<file path="src/rtl/stream_mux_rr_if.sv">
// Handshake bundle for stream_mux_rr: N input streams in, one registered stream out.
// STREAM_MUX_PACKET_LOCK_EN adds the inLast/outLast packet framing signals.
interface stream_mux_rr_if #(
  parameter int nrOfBits   = 8,
  parameter int nrOfInputs = 4,
  parameter int selBits    = 2
);
  logic                           enable;
  logic                           mode;
  logic [selBits-1:0]             sel;
  logic [nrOfInputs*nrOfBits-1:0] muxIn;
  logic [nrOfInputs-1:0]          inValid;
  logic [nrOfInputs-1:0]          inReady;
  logic [nrOfBits-1:0]            muxOut;
  logic                           outValid;
  logic                           outReady;
  logic [selBits-1:0]             outGrant;
`ifdef STREAM_MUX_PACKET_LOCK_EN
  logic [nrOfInputs-1:0]          inLast;
  logic                           outLast;
`endif

  modport master (
`ifdef STREAM_MUX_PACKET_LOCK_EN
    output inLast,
    input  outLast,
`endif
    output enable,
    output mode,
    output sel,
    output muxIn,
    output inValid,
    output outReady,
    input  inReady,
    input  muxOut,
    input  outValid,
    input  outGrant
  );

  modport slave (
`ifdef STREAM_MUX_PACKET_LOCK_EN
    input  inLast,
    output outLast,
`endif
    input  enable,
    input  mode,
    input  sel,
    input  muxIn,
    input  inValid,
    input  outReady,
    output inReady,
    output muxOut,
    output outValid,
    output outGrant
  );
endinterface

</file>
<file path="src/rtl/stream_mux_rr.sv">
// Registered N:1 stream mux, fixed-select or round-robin, with valid/ready.
// Optional packet lock when STREAM_MUX_PACKET_LOCK_EN is defined.
module stream_mux_rr #(
  parameter int nrOfBits   = 8,
  parameter int nrOfInputs = 4,
  parameter int selBits    = 2
) (
  input logic             clock,
  input logic             reset,
  stream_mux_rr_if.slave  bus
);

  logic [nrOfBits-1:0] mux_q;
  logic                vld_q;
  logic [selBits-1:0]  gnt_q;
  logic [selBits-1:0]  rr_ptr;

  logic                space;
  logic                out_xfer;
  logic                in_xfer;

  logic                fix_found;
  logic                rr_found;
  logic [selBits-1:0]  rr_idx;
  logic                has_choice;
  logic [selBits-1:0]  choice;
  logic [nrOfBits-1:0] choice_data;
  logic [nrOfInputs-1:0] ready_vec;

  int                  j;
  logic [selBits-1:0]  j_idx;

`ifdef STREAM_MUX_PACKET_LOCK_EN
  logic                lock_q;
  logic [selBits-1:0]  lock_ch;
  logic                last_q;
  logic                last_bit;
`endif

  assign space    = ~vld_q | bus.outReady;
  assign out_xfer = vld_q & bus.outReady;

  assign fix_found = (int'(bus.sel) < nrOfInputs)
                   && bus.inValid[bus.sel];

  // Scan starts one past the last winner so every requester gets a turn.
  always_comb begin
    rr_found = 1'b0;
    rr_idx   = '0;
    j        = 0;
    j_idx    = '0;
    for (int k = 1; k <= nrOfInputs; k++) begin
      j = int'(rr_ptr) + k;
      if (j >= nrOfInputs) j = j - nrOfInputs;
      j_idx = j[selBits-1:0];
      if (!rr_found && bus.inValid[j_idx]) begin
        rr_found = 1'b1;
        rr_idx   = j_idx;
      end
    end
  end

  always_comb begin
    has_choice = 1'b0;
    choice     = '0;
`ifdef STREAM_MUX_PACKET_LOCK_EN
    if (lock_q) begin
      has_choice = bus.inValid[lock_ch];
      choice     = lock_ch;
    end else
`endif
    if (bus.mode) begin
      has_choice = rr_found;
      choice     = rr_idx;
    end else begin
      has_choice = fix_found;
      choice     = bus.sel;
    end
  end

  assign in_xfer = has_choice & bus.enable & space;

  always_comb begin
    ready_vec   = '0;
    choice_data = '0;
    for (int i = 0; i < nrOfInputs; i++) begin
      if (choice == selBits'(i)) begin
        choice_data  = bus.muxIn[i*nrOfBits +: nrOfBits];
        ready_vec[i] = in_xfer;
      end
    end
  end

`ifdef STREAM_MUX_PACKET_LOCK_EN
  assign last_bit = bus.inLast[choice];
`endif

  always_ff @(posedge clock or posedge reset) begin
    if (reset) begin
      mux_q  <= '0;
      vld_q  <= 1'b0;
      gnt_q  <= '0;
      rr_ptr <= selBits'(nrOfInputs - 1);
    end else if (in_xfer) begin
      mux_q <= choice_data;
      vld_q <= 1'b1;
      gnt_q <= choice;
`ifdef STREAM_MUX_PACKET_LOCK_EN
      if (bus.mode && last_bit) rr_ptr <= choice;
`else
      if (bus.mode) rr_ptr <= choice;
`endif
    end else if (out_xfer) begin
      vld_q <= 1'b0;
    end
  end

`ifdef STREAM_MUX_PACKET_LOCK_EN
  // Lock holds the channel until its last word is accepted.
  always_ff @(posedge clock or posedge reset) begin
    if (reset) begin
      lock_q  <= 1'b0;
      lock_ch <= '0;
      last_q  <= 1'b0;
    end else if (in_xfer) begin
      lock_q  <= ~last_bit;
      lock_ch <= choice;
      last_q  <= last_bit;
    end
  end

  assign bus.outLast = last_q;
`endif

  assign bus.inReady  = ready_vec;
  assign bus.muxOut   = mux_q;
  assign bus.outValid = vld_q;
  assign bus.outGrant = gnt_q;

endmodule

</file>
<file path="src/flat_wrapper.sv">
// flat-port wrapper written by rule: the top's interface ports become plain ports
module stream_mux_rr_flat 
#(
  parameter int nrOfBits   = 8,
  parameter int nrOfInputs = 4,
  parameter int selBits    = 2
)
  (clock, reset, bus_enable, bus_mode, bus_sel, bus_muxIn, bus_inValid, bus_outReady, bus_inReady, bus_muxOut, bus_outValid, bus_outGrant);
  stream_mux_rr_if #(.nrOfBits(nrOfBits), .nrOfInputs(nrOfInputs), .selBits(selBits)) bus_i ();
  input logic clock;
  input logic reset;
  input wire logic [$bits(bus_i.enable)-1:0] bus_enable;
  input wire logic [$bits(bus_i.mode)-1:0] bus_mode;
  input wire logic [$bits(bus_i.sel)-1:0] bus_sel;
  input wire logic [$bits(bus_i.muxIn)-1:0] bus_muxIn;
  input wire logic [$bits(bus_i.inValid)-1:0] bus_inValid;
  input wire logic [$bits(bus_i.outReady)-1:0] bus_outReady;
  output wire logic [$bits(bus_i.inReady)-1:0] bus_inReady;
  output wire logic [$bits(bus_i.muxOut)-1:0] bus_muxOut;
  output wire logic [$bits(bus_i.outValid)-1:0] bus_outValid;
  output wire logic [$bits(bus_i.outGrant)-1:0] bus_outGrant;
  assign bus_i.enable = bus_enable;
  assign bus_i.mode = bus_mode;
  assign bus_i.sel = bus_sel;
  assign bus_i.muxIn = bus_muxIn;
  assign bus_i.inValid = bus_inValid;
  assign bus_i.outReady = bus_outReady;
  assign bus_inReady = bus_i.inReady;
  assign bus_muxOut = bus_i.muxOut;
  assign bus_outValid = bus_i.outValid;
  assign bus_outGrant = bus_i.outGrant;
  stream_mux_rr #(.nrOfBits(nrOfBits), .nrOfInputs(nrOfInputs), .selBits(selBits)) u_core (.clock(clock), .reset(reset), .bus(bus_i));
endmodule
</file>
<file path="config.mk">
export PLATFORM = ihp-sg13g2
export DESIGN_NAME = stream_mux_rr_flat
export DESIGN_NICKNAME = d
export VERILOG_FILES = /design/src/rtl/stream_mux_rr_if.sv /design/src/rtl/stream_mux_rr.sv /design/src/flat_wrapper.sv
export SDC_FILE = /design/constraint.sdc
export NUM_CORES = 1
export LEC_CHECK = 0
export ABC_CLOCK_PERIOD_IN_PS = 4940
export BUFFER_PORTS_ARGS = -buffer_cell sg13g2_buf_4
export CORE_MARGIN = 20
export CORE_UTILIZATION = 25
export DETAILED_ROUTE_END_ITERATION = 16
export PLACE_DENSITY = 0.51
export SYNTH_ARGS = -nofsm -noshare
export SYNTH_HDL_FRONTEND = slang
export SYNTH_SLANG_ARGS = --single-unit
</file>
<file path="constraint.sdc">
create_clock -name clock -period 4.94 [get_ports clock]
set_input_delay 0.988 -clock clock [delete_from_list [all_inputs] [get_ports clock]]
set_output_delay 0.988 -clock clock [all_outputs]
set_load 0.02 [all_outputs]
</file>
==> flow_summary.json, run 1 <==
{
  "ys_seq_area_frac": 0.331,
  "leakage_uw": 0.299,
  "cts-root-buf": "buf_4",
  "fin_cells": 205,
  "cts_tree": "done",
  "grt_max_degree": 9,
  "dominantRegCellSynth": "dfrbpq_1",
  "power_uw": 397,
  "worstPathArrival_ns": 2.07,
  "crit_path_max_incr_delay_ns": 0.17,
  "worst-path-stages": 9,
  "hpwl_um": 4940,
  "reg2reg_depth": 7,
  "period_share": 0.620,
  "skew_ns": 0.00256,
  "hp-start": "u_core.rr_ptr[1]",
  "netlist-cell-type-count": 23,
  "synth_cells": 143,
  "fin_crit_ns": 3.06,
  "p_comb_frac": 0.386,
  "cts_setup_buffers": 0,
  "grt_antenna_before_repair": 0,
  "r2r_start": "u_core.rr_ptr[0]",
  "rsz0062_at_grt": "no",
  "whs_path_depth": 2,
  "fanout_violations": 0,
  "clkLatencyLatePin_ns": 0.18,
  "yosys_warnings": 1,
  "crit_buf_inv": 4,
  "maxSlewViolCount": 0,
  "max-vdd-ir-drop_uv": 1600,
  "drive_gt1_frac": 0.302,
  "drc": 0,
  "htree_levels": 1,
  "dp_slack_ns": 1.87,
  "fp.dieArea_um2": 16300,
  "yosysMostFrequentCell": "o21ai_1",
  "grt_pass1_wl_um": 8870,
  "ys_top_cells_by_area": "dfrbpq_1, o21ai_1, nor2b_1",
  "maxCapViolations": 0,
  "worst_slack_ns": 1.88,
  "crit_path_end_kind": "output pin",
  "finalHoldViolations": 0,
  "path_cells": "buf_4, buf_1, nand2_1, a21o_1, and4_1, buf_1, nor2_1, nor3_1, buf_4",
  "p_int_uw": 283,
  "clock.fmax_mhz": 327,
  "wire_per_inst_um": 27.6,
  "taps": 0,
  "cts_buffers": 3,
  "seqPwrFrac": 0.498,
  "syn_to_final_growth_pct": 42.5,
  "clk_path_buf_depth": 2,
  "insertedDiodeCount": 0,
  "portBuffers": 57,
  "crit_fanout": 8,
  "grt_pass1_vias": 1310,
  "maxSlewHeadroom": 0.823,
  "syn_avg_cell_area_um2": 13.4,
  "synthTopCellsByCount": "o21ai_1, nor2b_1, dfrbpq_1",
  "clockPowerShare": 0.117,
  "die_w_um": 128,
  "critical-path-top-delay-family": "buffers and inverters",
  "coreArea_um2": 7260,
  "synth_fp_nets": 186,
  "ctsHoldBuffers": 0,
  "initial_core_util": 0.265,
  "run_status": "finished clean",
  "first_pass_iters": 5,
  "cp_slowest_cell": "and4_1",
  "synth_top_area_share": 0.331,
  "gr-total-overflow": 0,
  "ant_nets": 0,
  "critPathRequiredTime_ns": 3.95,
  "via_per_inst": 6.01,
  "setup_viol": 0,
  "path_class": "in -> out",
  "p_sw_uw": 114,
  "cts_resized": 0,
  "fp-row-count": 22,
  "hold_class": "reg -> reg",
  "switching_share": 0.287,
  "drt-total-wl_um": 5660,
  "placed_cells": 201,
  "pin_count": 58,
  "p_per_area_nw_per_um2": 145,
  "whs_ns": 0.301,
  "drtIter0Drc": 117,
  "vias": 1233,
  "die_y_um": 128,
  "final_net_count": 249,
  "startpoint": "bus_inValid[3]",
  "synth_seq_cells": 13,
  "grt_util_all_layers": 0.0500,
  "synthesis.area_um2": 1920,
  "routabilityCongestion": 0.519,
  "fillers": 493,
  "yosys.area.top_type": "dfrbpq_1",
  "cp-start-kind": "input pin",
  "finalSetupTns_ns": 0,
  "clkTransAtPathRegs_ns": 0.05,
  "clock-sinks": 13,
  "tightest_slew_ns": 0.443
}
==> path summary, 6_finish.rpt <==
check | end | slack (ns)
setup / recovery | bus_inReady[0] | 1.88
hold / removal | u_core.rr_ptr[1] | 0.30
setup reg to reg | u_core.bus.muxOut[1] | 3.46
hold reg to reg | u_core.rr_ptr[1] | 0.30
max in group asynchronous | u_core.bus.muxOut[4] | 3.53
min in group asynchronous | u_core.bus.muxOut[7] | 1.13
==> cell usage in the layout (no fill, tap or decap), types with 2 or more instances in the layout <==
| cell type | netlist | layout |
|---|---|---|
| a21o_1 | 5 | 5 |
| a21oi_1 | 5 | 5 |
| a221oi_1 | 8 | 8 |
| a22oi_1 | 9 | 9 |
| and2_1 | 4 | 4 |
| and4_1 | 2 | 2 |
| buf_1 | 7 | 12 |
| buf_4 | 0 | 60 |
| dfrbpq_1 | 13 | 13 |
| inv_1 | 12 | 13 |
| nand2_1 | 6 | 6 |
| nand2b_1 | 3 | 3 |
| nor2_1 | 7 | 7 |
| nor2b_1 | 20 | 20 |
| nor3_1 | 4 | 4 |
| o21ai_1 | 27 | 27 |
==> area by class of cell <==
type                            count  area [um^2]  area share
Sequential cell                    13          637       0.232
Multi-Input combinational cell    107         1080       0.392
Clock buffer                        3         43.5      0.0159
Clock inverter                      1         5.44     0.00199
Inverter                           12         65.3      0.0238
Timing Repair Buffer               69          914       0.334
==> cells by family (layout without fill, tap and decap cells) <==
group,after synthesis,count (layout),synth area share
simple gates,52,52,0.244
flops,13,13,0.331
mux,1,1,0.0198
compound gates,54,54,0.295
buf+inv,23,85,0.109
==> routing by layer <==
metal,wire (um),GRT usage,vias to the layer above
Metal2,2760,0.120,556
Metal4,147,0,2
Metal1,-,-,645
Metal3,2730,0.0840,30
Metal5,20,0,-
==> worst reg2reg max path: cells and delay by family (launching register included) <==
family	cells	stage delay, ns
AO/OA/AOI/OAI	3	0.48
buffers and inverters	1	0.17
flip-flops	1	0.24
AND/OR/NAND/NOR	3	0.46
==> through the flow <==
stage	util	area [um^2]
2_1_floorplan	-	1920
3_3_place_gp	0.371	2690
3_5_place_dp	0.371	2690
4_1_cts	0.377	2740
5_1_grt	0.377	2740
6_report	0.377	2740
==> flip-flops by register name, summed over array words and instances, names as in the netlist <==
name and cells:
u_core.bus.outValid 1, u_core.bus.muxOut 8, u_core.bus.outGrant 2, u_core.rr_ptr 2
==> power groups by stage <==
stage | Sequential [uW] | Combinational, uW | Clock, uW
2_1_floorplan | 211 | 74.6 | 0
6_report | 197 | 153 | 46.3
3_5_place_dp | 200 | 156 | 0
4_1_cts | 198 | 156 | 46.7
3_3_place_gp | 200 | 155 | 0
5_1_grt | 200 | 170 | 51.1
Power figures use the tool's default switching activity.
==> inputs of run 2 (changes only) <==
Settings changed: ABC_CLOCK_PERIOD_IN_PS 4940 to 2900.
Clock period 4.94 ns to 2.9 ns, I/O delays scaled along.
==> run 2 against run 1 <==
Non-clock buffer count unchanged. Die area did not move. Critical path depth did not move. Core utilization did not move. Clock-buffer cell count stayed put. First-iteration DRC count shrank 44%. Sequential cell count stayed put. Register-to-register slack worse by 2.0 ns. Critical endpoint is now bus_inReady[2].
==> flow_summary.json, run 2 (synthesis gave the netlist of run 1 again) <==
{
  "path_class": "in -> out",
  "finalHoldViolations": 0,
  "cp-start-kind": "input pin",
  "syn_to_final_growth_pct": 42.5,
  "drc": 0,
  "first_pass_iters": 4,
  "fin_cells": 205,
  "crit_fanout": 8,
  "tightest_slew_ns": 0.403,
  "grt_antenna_before_repair": 0,
  "clkTransAtPathRegs_ns": 0.05,
  "maxSlewHeadroom": 0.839,
  "clkLatencyLatePin_ns": 0.17,
  "finalSetupTns_ns": 0,
  "fanout_violations": 0,
  "maxCapViolations": 0,
  "max-vdd-ir-drop_uv": 1350,
  "clk_path_buf_depth": 2,
  "critPathRequiredTime_ns": 2.32,
  "hold_class": "reg -> reg",
  "grt_pass1_wl_um": 8580,
  "leakage_uw": 0.299,
  "cts_setup_buffers": 0,
  "clock.fmax_mhz": 438,
  "hpwl_um": 4900,
  "setup_viol": 0,
  "portBuffers": 57,
  "fp.dieArea_um2": 16300,
  "cts_resized": 0,
  "wire_per_inst_um": 27.4,
  "htree_levels": 1,
  "ant_nets": 0,
  "via_per_inst": 5.84,
  "whs_ns": 0.300,
  "grt_pass1_vias": 1284,
  "insertedDiodeCount": 0,
  "die_y_um": 128,
  "period_share": 0.788,
  "drive_gt1_frac": 0.302,
  "crit_path_end_kind": "output pin",
  "grt_max_degree": 9,
  "layout_commonest_cell": "buf_4",
  "grt_util_all_layers": 0.0476,
  "ctsHoldBuffers": 0,
  "taps": 0,
  "cts-root-buf": "buf_4",
  "cts_buffers": 3,
  "worstPathArrival_ns": 1.71,
  "vias": 1198,
  "largest_reg_flops": 8,
  "placed_cells": 201,
  "routabilityCongestion": 0.521,
  "drtIter0Drc": 65,
  "final_net_count": 249,
  "die_w_um": 128,
  "p_per_area_nw_per_um2": 246,
  "run_status": "finished clean",
  "pin_count": 58,
  "rsz0062_at_grt": "no",
  "skew_ns": 0.000267,
  "coreArea_um2": 7260,
  "clock-sinks": 13,
  "fp-row-count": 22,
  "cts_tree": "done",
  "drt-total-wl_um": 5610,
  "layout_common_cells": "buf_4, o21ai_1, nor2b_1",
  "fin_crit_ns": 2.29,
  "initial_core_util": 0.265,
  "gr-total-overflow": 0,
  "maxSlewViolCount": 0
}
## run 2: cell counts in the layout (fill, tap and decap cells not counted)
Identical to the previous run, type by type.
## run 2: area by class of cell
cell class	instances	area, um^2
flip-flops and latches	13	637
inverters	12	65.3
repair buffers	69	914
fillers	487	4520
multi-input cells	107	1080
clock buffers	3	43.5
clock inverters	1	5.44
## run 2: stage by stage
step	utilization	cell area (um^2)	power (uW)	setup WS [ns]
floorplan	-	1920	487	0.721
global placement	0.371	2690	604	0.637
detailed placement	0.371	2690	606	0.601
CTS	0.377	2740	684	0.601
global route	0.377	2740	715	0.498
finish	0.377	2740	675	0.615
## run 2: routing by layer
layer   part of all wire  vias to the layer above  wire length, um  track usage
Metal2              0.50                      544             2810        0.116
Metal1                 -                      644                -            -
Metal4            0.0087                        0               49            0
Metal3              0.49                       10             2750       0.0786
Metal5                 0                        -                0            0
## run 2: worst max-delay path: stages
cell	delay (ns)
buf_4	0.07
buf_1	0.14
nor2b_1	0.14
o21ai_1	0.08
a21o_1	0.13
a22oi_1	0.18
nor2b_1	0.18
and2_1	0.11
buf_4	0.10
## run 2: worst paths after layout
path                                       start                endpoint  slack [ns]  depth (start not counted)
min in group asynchronous                  reset    u_core.bus.muxOut[6]        0.73                          2
worst max register to register  u_core.rr_ptr[0]    u_core.bus.muxOut[1]        1.44                          7
max in group asynchronous                  reset  u_core.bus.outGrant[0]        1.88                          3
worst min register to register  u_core.rr_ptr[1]        u_core.rr_ptr[1]        0.30                          2
worst max-delay path              bus_inValid[3]          bus_inReady[2]        0.61                          9
worst min-delay path            u_core.rr_ptr[1]        u_core.rr_ptr[1]        0.30                          2
## run 2: where the power goes
part           total, uW  switching, uW  internal, uW
sequential           337           24.5           312
combinational        262            132           130
clock               76.0           36.6          39.2
total                675            193           481
